$ cat src/rtl/apb_queued_requester.sv
// APB4 requester: queues local commands, issues them as back-to-back APB transfers with a
// bounded wait-state timeout, and returns status through a response FIFO.
module apb_queued_requester #(
  parameter int ADDR_WIDTH = 32,
  parameter int DATA_WIDTH = 32,
  parameter int DEPTH      = 4,
  parameter int TIMEOUT    = 16
) (
  input  logic                          pclk,
  input  logic                          preset,
  output logic [ADDR_WIDTH-1:0]         paddr,
  output logic [2:0]                    pprot,
  output logic                          pnse,
  output logic                          psel,
  output logic                          penable,
  output logic                          pwrite,
  output logic [DATA_WIDTH-1:0]         pwdata,
  output logic [DATA_WIDTH/8-1:0]       pstrb,
  input  logic                          pready,
  input  logic [DATA_WIDTH-1:0]         prdata,
  input  logic                          pslverr,
  input  logic                          cmd_valid,
  output logic                          cmd_ready,
  input  logic                          cmd_write,
  input  logic [ADDR_WIDTH-1:0]         cmd_addr,
  input  logic [DATA_WIDTH-1:0]         cmd_wdata,
  input  logic [DATA_WIDTH/8-1:0]       cmd_strb,
  input  logic [2:0]                    cmd_prot,
  output logic                          rsp_valid,
  input  logic                          rsp_ready,
  output logic [DATA_WIDTH-1:0]         rsp_rdata,
  output logic                          rsp_err,
  output logic                          rsp_timeout,
  output logic [$clog2(DEPTH+1)-1:0]    cmd_level,
  output logic                          busy
);

  localparam int SW = DATA_WIDTH / 8;
  localparam int PW = $clog2(DEPTH);
  localparam int CW = $clog2(DEPTH + 1);
  localparam int TW = (TIMEOUT > 0) ? $clog2(TIMEOUT + 1) : 1;

  localparam logic [TW-1:0] WAIT_LAST = TW'((TIMEOUT > 0) ? TIMEOUT - 1 : 0);
  localparam logic [CW-1:0] FULL_LVL  = CW'(DEPTH);
  localparam logic [CW-1:0] LAST_LVL  = CW'(DEPTH - 1);
  localparam logic [CW-1:0] ROOM_LVL  = CW'(DEPTH - 2);

  typedef struct packed {
    logic                  write;
    logic [ADDR_WIDTH-1:0] addr;
    logic [DATA_WIDTH-1:0] wdata;
    logic [SW-1:0]         strb;
    logic [2:0]            prot;
  } cmd_t;

  typedef struct packed {
    logic [DATA_WIDTH-1:0] rdata;
    logic                  err;
    logic                  timeout;
  } rsp_t;

  typedef enum logic [1:0] {IDLE, SETUP, ACCESS} state_t;

  cmd_t            cmd_mem [DEPTH];
  logic [PW-1:0]   cmd_wr_ptr, cmd_rd_ptr;
  logic [CW-1:0]   cmd_count, cmd_count_next;
  rsp_t            rsp_mem [DEPTH];
  logic [PW-1:0]   rsp_wr_ptr, rsp_rd_ptr;
  logic [CW-1:0]   rsp_count;

  state_t          state, state_next;
  logic [TW-1:0]   wait_cnt;
  logic            cmd_push, cmd_pop, rsp_push, rsp_pop;
  logic            timeout_hit, done, rsp_room;
  cmd_t            cmd_in, cmd_head;
  rsp_t            rsp_in;

  assign cmd_in   = '{write: cmd_write, addr: cmd_addr, wdata: cmd_wdata,
                      strb: cmd_strb, prot: cmd_prot};
  assign cmd_head = cmd_mem[cmd_rd_ptr];

  assign cmd_ready   = (cmd_count != FULL_LVL);
  assign cmd_push    = cmd_valid & cmd_ready;
  assign cmd_level   = cmd_count;
  assign rsp_valid   = (rsp_count != '0);
  assign rsp_pop     = rsp_valid & rsp_ready;
  assign rsp_rdata   = rsp_mem[rsp_rd_ptr].rdata;
  assign rsp_err     = rsp_mem[rsp_rd_ptr].err;
  assign rsp_timeout = rsp_mem[rsp_rd_ptr].timeout;
  assign pnse        = 1'b0;

  assign timeout_hit = (TIMEOUT > 0) && (state == ACCESS) && !pready && (wait_cnt == WAIT_LAST);
  assign done        = (state == ACCESS) && (pready || timeout_hit);
  // Room for the next transfer's response, counting the push that happens on this edge.
  assign rsp_room    = (rsp_count <= ROOM_LVL) || ((rsp_count == LAST_LVL) && rsp_pop);

  assign rsp_in = '{rdata:   (timeout_hit || pwrite) ? '0 : prdata,
                    err:     pslverr | timeout_hit,
                    timeout: timeout_hit};

  assign cmd_count_next = cmd_count + CW'(cmd_push) - CW'(cmd_pop);

  // NOTE: every output of this block gets a default first, so no path leaves one
  // unassigned and no latch is inferred.
  always_comb begin
    state_next = state;
    cmd_pop    = 1'b0;
    rsp_push   = 1'b0;
    case (state)
      IDLE: begin
        if ((cmd_count != '0) && (rsp_count != FULL_LVL)) begin
          state_next = SETUP;
          cmd_pop    = 1'b1;
        end
      end
      SETUP:  state_next = ACCESS;
      ACCESS: begin
        if (done) begin
          rsp_push = 1'b1;
          if ((cmd_count != '0) && rsp_room) begin
            state_next = SETUP;
            cmd_pop    = 1'b1;
          end else begin
            state_next = IDLE;
          end
        end
      end
      default: state_next = IDLE;
    endcase
  end

  // NOTE: sequential state uses non-blocking assignments so every register samples the
  // pre-edge values regardless of block ordering.
  always_ff @(posedge pclk or posedge preset) begin
    if (preset) state <= IDLE;
    else        state <= state_next;
  end

  // NOTE: the FIFO storage is reset as well; it is tiny, and clearing it keeps the
  // rsp_* outputs (read straight from storage) at 0 after reset.
  always_ff @(posedge pclk or posedge preset) begin
    if (preset) begin
      cmd_wr_ptr <= '0;
      cmd_rd_ptr <= '0;
      cmd_count  <= '0;
      for (int i = 0; i < DEPTH; i++) cmd_mem[i] <= '0;
    end else begin
      if (cmd_push) begin
        cmd_mem[cmd_wr_ptr] <= cmd_in;
        cmd_wr_ptr          <= cmd_wr_ptr + PW'(1);
      end
      if (cmd_pop) cmd_rd_ptr <= cmd_rd_ptr + PW'(1);
      cmd_count <= cmd_count_next;
    end
  end

  always_ff @(posedge pclk or posedge preset) begin
    if (preset) begin
      rsp_wr_ptr <= '0;
      rsp_rd_ptr <= '0;
      rsp_count  <= '0;
      for (int i = 0; i < DEPTH; i++) rsp_mem[i] <= '0;
    end else begin
      if (rsp_push) begin
        rsp_mem[rsp_wr_ptr] <= rsp_in;
        rsp_wr_ptr          <= rsp_wr_ptr + PW'(1);
      end
      if (rsp_pop) rsp_rd_ptr <= rsp_rd_ptr + PW'(1);
      rsp_count <= rsp_count + CW'(rsp_push) - CW'(rsp_pop);
    end
  end

  always_ff @(posedge pclk or posedge preset) begin
    if (preset) begin
      psel    <= 1'b0;
      penable <= 1'b0;
      pwrite  <= 1'b0;
      paddr   <= '0;
      pwdata  <= '0;
      pstrb   <= '0;
      pprot   <= '0;
    end else if (cmd_pop) begin
      psel    <= 1'b1;
      penable <= 1'b0;
      pwrite  <= cmd_head.write;
      paddr   <= cmd_head.addr;
      pwdata  <= cmd_head.wdata;
      pstrb   <= cmd_head.write ? cmd_head.strb : '0;
      pprot   <= cmd_head.prot;
    end else if (state == SETUP) begin
      penable <= 1'b1;
    end else if (done) begin
      // pwdata and pprot intentionally keep their last values while idle.
      psel    <= 1'b0;
      penable <= 1'b0;
      pwrite  <= 1'b0;
      paddr   <= '0;
      pstrb   <= '0;
    end
  end

  always_ff @(posedge pclk or posedge preset) begin
    if (preset) begin
      wait_cnt <= '0;
      busy     <= 1'b0;
    end else begin
      if (state == SETUP)                  wait_cnt <= '0;
      else if ((state == ACCESS) && !pready) wait_cnt <= wait_cnt + TW'(1);
      busy <= (state_next != IDLE) || (cmd_count_next != '0);
    end
  end

endmodule
$ cat config.mk
export PLATFORM = ihp-sg13g2
export DESIGN_NAME = apb_queued_requester
export DESIGN_NICKNAME = d
export VERILOG_FILES = /design/src/rtl/apb_queued_requester.sv
export SDC_FILE = /design/constraint.sdc
export NUM_CORES = 1
export LEC_CHECK = 0
export BUFFER_PORTS_ARGS = -buffer_cell sg13g2_buf_2
export CORE_ASPECT_RATIO = 0.7
export CORE_UTILIZATION = 55
export CTS_CLUSTER_DIAMETER = 60
export DETAILED_ROUTE_END_ITERATION = 8
export GPL_TIMING_DRIVEN = 0
export PLACE_DENSITY = 0.78
export SETUP_SLACK_MARGIN = 0.5
export SYNTH_ARGS = -nofsm -noshare
export SYNTH_HDL_FRONTEND = slang
export SYNTH_SLANG_ARGS = --single-unit
$ cat constraint.sdc
create_clock -name pclk -period 14.3 [get_ports pclk]
set_clock_uncertainty 0.15 [all_clocks]
set_input_delay 3.575 -clock pclk [delete_from_list [all_inputs] [get_ports pclk]]
set_output_delay 3.575 -clock pclk [all_outputs]
set_load 0.1 [all_outputs]
# Yosys cells after proc, flatten, opt, wreduce, memory -nomap -nowiden
# Cells that the tools add are included.
# W data, S select, Z words.
# op_classes
add_sub_neg,9
order_cmp,7
n_eq_ne,7
n_mux,38
bitwise,7
n_reduce_logical,22
# op_table
operator,n
$bwmux W288,1
$mux W72,3
$bmux W72 S2,1
$demux W72 S2,1
$bwmux W136,1
$mux W32,4
$mux W34,3
$bmux W34 S2,1
$demux W34 S2,1
$mux W4,4
$ge A3 B3 Y1 const B,4
$mux W1,12
$not A2 Y3,4
$reduce_bool A3 Y1,4
$mux W5,2
$add A2 B1 Y2 const B,4
$logic_and A1 B1 Y1,8
$add A3 B1 Y3,2
$lt A3 B1 Y1 const B,2
$ne A3 B3 Y1 const B,2
$pmux W2 S3,1
$reduce_bool A2 Y1,3
$sub A3 B1 Y3,2
$add A5 B1 Y5 const B,1
14 further kinds,19
# totals
reg_bits,520
input_bits,110

# Depth between registers and ports, before layout
# Gate-level depths: netlist of the first run.
# logic_depth
ltp_word,11
mapped_depth,10

# Least setup slack after synthesis of the first run
# OpenSTA, ideal clock, no wires.
# synth_path
path_type,register to output
start,register rsp_rd_ptr[0]
end,output port rsp_rdata[10]
arrival_ps,1181
slack_ps,9394
stages_incl_launch_ff,4
n_path_buf,2
path_cell_list,dfrbpq_1 > buf_1 > buf_2 > mux4_1
# synth_between
elab_chain_cells,4
# synth_lines
item,line_no,source
"start, declared",68,"logic [PW-1:0] rsp_wr_ptr, rsp_rd_ptr;"
"start signal, assigned",168,if (rsp_pop) rsp_rd_ptr <= rsp_rd_ptr + PW'(1);
$not A2 Y3 (not written as such),87,assign rsp_rdata = rsp_mem[rsp_rd_ptr].rdata;
$bmux W34 S2,87,
$mux W34 (2 in series),--,
"end, declared",31,"output logic [DATA_WIDTH-1:0] rsp_rdata,"
# No other way between the ends. The select of a mux whose other input is x is not followed.

# Final worst setup path of the first run
# layout_path
start,register rsp_rd_ptr[0]
end,output port rsp_rdata[7]
# Same word-level chain as after synthesis.

==> impl_metrics.ini, run 1 <==
[outcome]
outcome = complete, but fails checks
violations = fanout limit

[floorplanning]
initial_utilization = 0.562
nWellTaps = 0
io_pins = 225
coreArea_mm2 = 0.0748
die_area_mm2 = 0.0973
rows = 60
die-width_um = 365
die_h_um = 266

[power_and_ir_drop]
finalPower_mw = 7.04
vdd_drop_max_mv = 3.13
leakagePower_nw = 2020
powerDensity_mw_per_mm2 = 141

[clock_tree]
clock_path_buffers = 3
h-tree-depth = 4
cts_setup_buffers = 0
cts_hold_buf = 0
root_buffer = buf_16
clock_sinks = 520
cts_buffers = 83
insertion_delay_ns = 0.32
cts_tree = built
cts-resized-gates = 0
path_clk_slew_ns = 0.03

[critical_path]
critPathArrivalTime_ns = 2.08
crit_type = reg -> out
path_max_fanout = 8
worstPathRequired_ns = 10.57
r2r_slack_ns = 12.06
crit_path_start_kind = flop
end_kind = output port

[detailed_routing]
wl_um = 83300
via_count = 14600
via_per_inst = 6.98
drt_pass1_iterations = 4
initialDrtViolationCount = 711
antenna_left = 0
drc = 0
wl_per_cell_um = 39.9

[yosys]
ys_ff_latch = 520
ys_seq_area_frac = 0.606
synth.most_common_cell = dfrbpq_1
synth_area_per_cell_um2 = 26.7
synth.distinct_cells = 38
yosys-top-cells-count = dfrbpq_1 (520), mux2_1 (327), nand2_1 (157), o21ai_1 (149), mux4_1 (106)
synth_fp_nets = 1686
synth_ff_type = dfrbpq_1
synth_area_leaders = dfrbpq_1 (61%), mux2_1 (14%), mux4_1 (9.6%)
syn_area_mm2 = 0.0420
synth_top_area_frac = 0.606
yosysWarnings = 1
yosys.area.top_type = dfrbpq_1
netlist_instances = 1576

[sta]
max_slew.worst_pin.slew_ns = 0.483
rsz0062_at_grt = false
setup-tns-final_ns = 0
slew_violations = 0
setup_viol = 0
period_share = 0.406
finalHoldViolCount = 0
max_freq_mhz = 172
max-slew-margin-rel = 0.807
setup_ws_ns = 8.50
final.min_clock_period_ns = 5.80
drv_fanout = 1

[place]
dp_hpwl_um = 63000
port_buffers = 220
gp_congestion = 0.493
preCtsSetupSlack_ns = 8.74
numPlacedInstances = 1989

[finish]
fin_nets = 2184
fin_cells = 2088
syn2layout_area_growth_pct = 18.6
num_antenna_cells = 0
drive_gt1_frac = 0.223
nFillCells = 3147
multiInputGateArea_mm2 = 0.0143
seqCellArea_mm2 = 0.0255

[grt]
antenna_found_initial = 0
grt_pass1_vias = 16000
overflow = 0
grt_max_degree = 17
grt_usage = 0.111
grt_pass1_wl_um = 126000

[flow_run]
max_cap_viol_count = 0

[worst_hold_path]
worstHoldPathType = reg -> reg
worst max-delay path, cell delays in order, from the launching register on:
cell      delay, ns
dfrbpq_1       0.17
buf_1          0.08
buf_1          0.32
buf_2          0.21
buf_1          0.38
mux4_1         0.37
buf_2          0.22
worst paths after layout:
kind	startpoint	end	depth (start not counted)
max in group asynchronous	preset	rsp_mem[90]	7
min in group asynchronous	preset	rsp_mem[11]	4
hold / removal	rsp_mem[93]	rsp_mem[93]	2
setup / recovery	rsp_rd_ptr[0]	rsp_rdata[7]	6
hold reg to reg	rsp_mem[93]	rsp_mem[93]	2
setup reg to reg	state[1]	pwdata[17]	13
kinds of logic after synthesis:
group	share of synthesized area
and+or+nand+nor	0.0533
AOI/OAI and AO/OA	0.0467
other	0.000173
DFF	0.606
muxes	0.237
buffers and inverters	0.0521
xor gates and xnor gates	0.00380
where the power goes:
group,switching [mW],internal [mW],total [mW]
Combinational,1.31,1.09,2.40
Clock,0.457,0.985,1.44
Sequential,0.243,2.95,3.20
Total,2.01,5.03,7.04
metal layers:
metal	GRT usage	vias to the layer above	wire, um	part of all wire
Metal1	-	7202	-	-
Metal2	0.271	7091	44400	0.53
Metal3	0.182	273	37400	0.45
Metal4	0.000265	2	1480	0.018
Metal5	0	-	22	0.00026
metrics by stage:
stage,cell area [um^2],util,hold slack (ns)
final,49800,0.666,0.132
after global routing,49800,0.666,0.144
after CTS,49800,0.666,0.134
after detailed placement,45400,0.607,0.126
after global placement,44000,0.588,0.121
after floorplan,42000,-,0.112
final cells by class:
| class | count | area share |
|---|---|---|
| Buffer | 127 | 0.0421 |
| Clock buffer | 97 | 0.0883 |
| Clock inverter | 2 | 0.000437 |
| Inverter | 17 | 0.00189 |
| Multi-Input combinational cell | 911 | 0.288 |
| Sequential cell | 520 | 0.511 |
| Tie cell | 1 | 0.000146 |
| Timing Repair Buffer | 413 | 0.0682 |
registers in the layout (all words and copies together) (netlist names), 3 cells and up:
register,count
cmd_level,3
wait_cnt,5
cmd_mem,288
rsp_count,3
pstrb,4
pprot,3
rsp_mem,136
pwdata,32
paddr,32
cells in the final DEF (no fill, tap or decap), types with 4 or more instances in the layout:
master    instances
buf_16          105
buf_8            40
nand2_1         157
and2_1           34
mux2_1          327
xnor2_1           9
a21oi_1           9
buf_4            21
nand3_1           9
nor3_1            7
buf_1           216
nand4_1           4
inv_1            16
dfrbpq_1        520
buf_2           255
mux4_1          106
nor2_1            8
o21ai_1         149
nand2_2          32
a21o_1           34
Note: power is estimated with default switching activity, not from simulation.
==> inputs of run 2 (changes only) <==
--- a/config.mk
+++ b/config.mk
@@ -7,7 +7,7 @@
 export LEC_CHECK = 0
 export BUFFER_PORTS_ARGS = -buffer_cell sg13g2_buf_2
 export CORE_ASPECT_RATIO = 0.7
-export CORE_UTILIZATION = 55
+export CORE_UTILIZATION = 53
 export CTS_CLUSTER_DIAMETER = 60
 export DETAILED_ROUTE_END_ITERATION = 8
 export GPL_TIMING_DRIVEN = 0
==> constraint.sdc (replaced) <==
create_clock -name pclk -period 5.1 [get_ports pclk]
set_clock_uncertainty 0.15 [all_clocks]
set_input_delay 1.275 -clock pclk [delete_from_list [all_inputs] [get_ports pclk]]
set_output_delay 1.275 -clock pclk [all_outputs]
set_load 0.1 [all_outputs]
==> run 2 against run 1 <==
  * Die area rose by 3.3%
  * Critical path depth stayed put
  * Largest cell class unchanged
  * Largest power group unchanged
  * The run still ends with fanout limit unresolved
  * Critical path type unchanged
  * Combinational power grew to 2.8 times the previous value
==> impl_metrics.ini, run 2 (synthesis gave the netlist of run 1 again) <==
[grt]
overflow = 0
grt_pass1_vias = 16000
grt_max_degree = 17
grt_usage = 0.107
grt_pass1_wl_um = 126000
antenna_found_initial = 0

[finish]
fin_cells = 2086
final_core_util = 0.643
syn2layout_area_growth_pct = 18.7
fin_nets = 2181
top_register = cmd_mem
mostFrequentLayoutCell = dfrbpq_1
num_antenna_cells = 0
largest_register_ffs = 288
drive_gt1_frac = 0.223
nFillCells = 3312
largestRegisters = cmd_mem: 288 flops, rsp_mem: 136 flops
final_cell_mix = dfrbpq_1 (520), mux2_1 (327), buf_2 (255), buf_1 (213), nand2_1 (157)

[critical_path]
critPathArrivalTime_ns = 2.04
worstPathRequired_ns = 3.67
r2r_slack_ns = 2.83
timing.rr.start = state[1]
path_cells = buf_1, buf_1, buf_2, buf_1, mux4_1, buf_2
crit_path_start_kind = flop
r2r-end = pwdata[3]
rr_worst_depth = 13
cp_common_cell = buf_1
slowest_delay_ns = 0.37
path_max_fanout = 8
crit_type = reg -> out
end_kind = output port
cp_slowest_cell = buf_1

[place]
preCtsSetupSlack_ns = 1.83
numPlacedInstances = 1986
dp_hpwl_um = 62500
port_buffers = 220
gp_congestion = 0.481

[detailed_routing]
wl_per_cell_um = 40.0
wl_um = 83400
drc = 0
via_per_inst = 6.94
initialDrtViolationCount = 739
via_count = 14500
antenna_left = 0
drt_pass1_iterations = 5

[floorplanning]
rows = 61
coreArea_mm2 = 0.0775
die-width_um = 371
nWellTaps = 0
initial_utilization = 0.542
die_h_um = 271
die_area_mm2 = 0.101
io_pins = 225

[clock_tree]
path_clk_slew_ns = 0.02
cts_hold_buf = 0
cts_buffers = 83
cts-resized-gates = 0
cts_tree = built
root_buffer = buf_16
clock_sinks = 520
clock_path_buffers = 3
h-tree-depth = 4
insertion_delay_ns = 0.32
cts_setup_buffers = 0

[worst_hold_path]
whs_path_depth = 2
worstHoldPathType = reg -> reg
hp-start = rsp_mem[89]
min_to = rsp_mem[89]

[sta]
drv_fanout = 1
slew_violations = 0
final.min_clock_period_ns = 3.46
setup_viol = 0
period_share = 0.679
setup-tns-final_ns = 0
setup_ws_ns = 1.64
max_freq_mhz = 289
finalHoldViolCount = 0
rsz0062_at_grt = false
max_slew.worst_pin.slew_ns = 0.508
max-slew-margin-rel = 0.797
hold_slack_ns = 0.132

[flow_run]
max_cap_viol_count = 0

[power_and_ir_drop]
vdd_drop_max_mv = 10.4
powerDensity_mw_per_mm2 = 397
leakagePower_nw = 2200

[outcome]
violations = fanout limit
outcome = complete, but fails checks
[run 2: metal layers]
layer | track usage | routed length [um] | up-vias
Metal5 | 0 | 10 | -
Metal4 | 0.000506 | 1290 | 2
Metal3 | 0.175 | 37200 | 190
Metal2 | 0.261 | 44900 | 7088
Metal1 | - | - | 7194
[run 2: how the worst max path moves through the flow]
stage / start / endpoint / slack, ns / depth (start not counted)
final: rsp_rd_ptr[0] / rsp_rdata[7] / 1.64 / 6
after global routing: rsp_rd_ptr[0] / rsp_rdata[7] / 1.51 / 6
after CTS: rsp_rd_ptr[0] / rsp_rdata[7] / 1.60 / 6
after detailed placement: cmd_valid / cmd_mem[158] / 1.83 / 10
after global placement: preset / cmd_mem[61] / 0.08 / 2
after floorplan: preset / busy / 1.24 / 1
[run 2: cell type report]
type / count / area, um^2 / area share
flip-flops and latches: 520 / 25500 / 0.511
plain buffers: 127 / 2100 / 0.0420
tie cells: 1 / 7.26 / 0.000146
clock inverters: 2 / 12.7 / 0.000255
multi-input cells: 911 / 14300 / 0.288
inverters: 17 / 99.8 / 0.00200
clock buffers: 98 / 4450 / 0.0892
repair buffers: 410 / 3370 / 0.0677
[run 2: critical path: cells and delay by family (launching register included)]
kind                   cells  cell delay [ns]
multiplexers               1             0.35
flip-flops                 1             0.16
buffers and inverters      5             1.18
[run 2: power breakdown]
part / switching [mW] / total [mW] / internal (mW)
Clock: 1.29 / 4.08 / 2.79
Combinational: 3.67 / 6.74 / 3.07
Sequential: 0.678 / 8.96 / 8.28
Total: 5.63 / 19.8 / 14.1
[run 2: per-stage QoR]
step / instance area [um^2] / power (mW)
after global placement: 44000 / 15.4
final: 49800 / 19.8
after CTS: 49800 / 19.8
after global routing: 49800 / 20.5
after floorplan: 42000 / 14.1
after detailed placement: 45400 / 15.7
==> inputs of run 3 (changes only) <==
--- a/config.mk
+++ b/config.mk
@@ -5,9 +5,10 @@
 export SDC_FILE = /design/constraint.sdc
 export NUM_CORES = 1
 export LEC_CHECK = 0
+export ABC_AREA = 1
 export BUFFER_PORTS_ARGS = -buffer_cell sg13g2_buf_2
 export CORE_ASPECT_RATIO = 0.7
-export CORE_UTILIZATION = 53
+export CORE_UTILIZATION = 55
 export CTS_CLUSTER_DIAMETER = 60
 export DETAILED_ROUTE_END_ITERATION = 8
 export GPL_TIMING_DRIVEN = 0
==> constraint.sdc (replaced) <==
create_clock -name pclk -period 3.2 [get_ports pclk]
set_clock_uncertainty 0.15 [all_clocks]
set_input_delay 0.8 -clock pclk [delete_from_list [all_inputs] [get_ports pclk]]
set_output_delay 0.8 -clock pclk [all_outputs]
set_load 0.1 [all_outputs]
==> run 3 against run 2 <==
  * The flow still finishes with violations (fanout limit)
  * Synthesized cell count up 39%
  * Register-to-register slack worse by 2.1 ns
  * Cell count up 32%
  * Setup slack worse by 1.0 ns
  * Wire length up 21%
  * Hold slack better by 0.0019 ns
  * Area after synthesis down 1.3%
  * Critical path depth up 7
  * Critical path type is now in -> reg
  * Critical endpoint is now pwdata[31]
  * Largest power group unchanged
==> impl_metrics.ini, run 3 <==
[detailed_routing]
drt_pass1_iterations = 5
drc = 0
initialDrtViolationCount = 1337
antenna_left = 0
wl_per_cell_um = 36.5
wl_um = 101000
via_per_inst = 6.83
via_count = 18800

[floorplanning]
die_area_mm2 = 0.0961
rows = 60
die_h_um = 265
coreArea_mm2 = 0.0742
nWellTaps = 0
io_pins = 225
initial_utilization = 0.558
die-width_um = 363

[critical_path]
critPathArrivalTime_ns = 2.64
critical_path.startpoint = pready
worstPathRequired_ns = 3.26
crit_path_start_kind = primary input
timing.rr.start = cmd_level[1]
r2r_slack_ns = 0.74
end_kind = flop
r2r-end = cmd_mem[0]
path_max_fanout = 8
rr_worst_depth = 12
crit_type = in -> reg

[sta]
setup-tns-final_ns = 0
period_share = 0.807
setup_viol = 0
setup_ws_ns = 0.619
hold_slack_ns = 0.134
max_slew.worst_pin.slew_ns = 0.366
drv_fanout = 1
max-slew-margin-rel = 0.854
final.min_clock_period_ns = 2.58
max_freq_mhz = 387
slew_violations = 0
rsz0062_at_grt = false
finalHoldViolCount = 0

[clock_tree]
clock_path_buffers = 3
cts_setup_buffers = 0
clock_sinks = 520
cts_buffers = 83
path_clk_slew_ns = 0.02
root_buffer = buf_16
h-tree-depth = 4
insertion_delay_ns = 0.33
cts_tree = built

[finish]
largestRegisters = cmd_mem: 288 flops, rsp_mem: 136 flops
fin_nets = 2851
final_core_util = 0.671
largest_register_ffs = 288
final_cell_mix = dfrbpq_1 (520), nand2_1 (376), o21ai_1 (333), buf_1 (287), buf_2 (275)
mostFrequentLayoutCell = dfrbpq_1
top_register = cmd_mem
num_antenna_cells = 0
drive_gt1_frac = 0.165
syn2layout_area_growth_pct = 20.2

[worst_hold_path]
min_to = cmd_wr_ptr[0]
hp-start = cmd_wr_ptr[0]
whs_path_depth = 1
worstHoldPathType = reg -> reg

[grt]
grtUsagemetal2 = 0.327
antenna_found_initial = 0
overflow = 0
metal4_usage = 0.00733
use_metal3 = 0.217
grt_max_degree = 17
busiest_layer = Metal2
grt_usage = 0.135
grt_pass1_vias = 19300
grt_pass1_wl_um = 150000

[yosys]
yosys-top-cells-count = dfrbpq_1 (520), nand2_1 (376), o21ai_1 (333), mux2_1 (167), nor2_1 (156)
synth_area_per_cell_um2 = 18.9
yosys.area.top_type = dfrbpq_1
synth_area_leaders = dfrbpq_1 (61%), mux2_1 (7.3%), o21ai_1 (7.3%)
synth_ff_type = dfrbpq_1
syn_area_mm2 = 0.0414
synth.distinct_cells = 28
ys_seq_area_frac = 0.615
synth.most_common_cell = dfrbpq_1
ys_ff_latch = 520
netlist_instances = 2194
synth_fp_nets = 2304
yosysWarnings = 1
synth_top_area_frac = 0.615

[flow_run]
max_cap_viol_count = 0

[place]
port_buffers = 223
dp_hpwl_um = 75800
preCtsSetupSlack_ns = 0.327
gp_congestion = 0.482

[outcome]
outcome = complete, but fails checks
violations = fanout limit

[power_and_ir_drop]
vdd_drop_max_mv = 18.0
powerDensity_mw_per_mm2 = 614
finalPower_mw = 30.6
leakagePower_nw = 1940
run 3: cell count changes after synthesis, sizes merged, moves of 29 or more:
cell | previous run | this run
nand2 | 189 | 388
o21ai | 149 | 333
mux2 | 327 | 167
nor2 | 9 | 159
a22oi | 1 | 108
mux4 | 106 | 0
inv | 17 | 107
a21oi | 12 | 78
nand3 | 9 | 45
a21o | 36 | 2
nor4 | 2 | 35
buf | 127 | 159
nor2b | 4 | 33
run 3: worst max path at each step:
stage | cells past startpoint | end
floorplan | 1 | busy
global placement | 2 | pwdata[19]
detailed placement | 13 | pprot[2]
CTS | 9 | rsp_rdata[26]
global route | 8 | rsp_err
finish | 13 | pwdata[31]
run 3: where the power goes:
group          internal (mW)  total, mW  switching, mW
clock                   4.44       6.54           2.10
sequential              12.9       13.9           1.02
combinational           3.16       10.1           6.94
run 3: cell type report:
type,count,area [um^2]
clock inverter,2,12.7
fill,3268,24400
buffer,159,1680
tie,1,7.26
inverter,107,602
timing repair buffer,462,3900
sequential,520,25500
multi-input combinational,1407,13700
clock buffer,98,4450
run 3: logic make-up (layout without fill, tap and decap cells):
kind of cell / Yosys count / count (layout) / share of synthesized area
AOI/OAI and AO/OA: 521 / 521 / 0.119
buffers and inverters: 266 / 828 / 0.0547
xor gates and xnor gates: 14 / 14 / 0.00490
other: 1 / 1 / 0.000175
muxes: 167 / 167 / 0.0731
and+or+nand+nor: 705 / 705 / 0.133
DFF: 520 / 520 / 0.615
run 3: stage by stage:
step                      cells  instance area (um^2)
after floorplan            2194                 41500
after global placement     2417                 43500
after detailed placement   2656                 45200
after CTS                  2756                 49800
after global routing       2756                 49800
final                      2756                 49800
run 3: layer usage:
metal | up-vias | part of all wire | routed length (um)
Metal5 | - | 0.0018 | 182
Metal4 | 18 | 0.053 | 5340
Metal3 | 740 | 0.44 | 44700
Metal2 | 9108 | 0.50 | 50400
Metal1 | 8967 | - | -
run 3: what timing repair did:
item | in CTS | in global routing
hold endpoints to repair | 0 | 0
pin swaps | 2 | 2
setup endpoints to repair | 12 | 26
hold buffers | 0 | 0
resized for setup | 19 | 11
run 3: critical path, cell delays in order:
cell and delay [ns]:
buf_2 0.07, inv_1 0.06, nand2_2 0.07, nand3_1 0.05
nand2_2 0.06, nand2_1 0.05, buf_4 0.10, buf_1 0.23
buf_4 0.19, buf_1 0.25, buf_4 0.20, buf_1 0.26
mux2_1 0.23
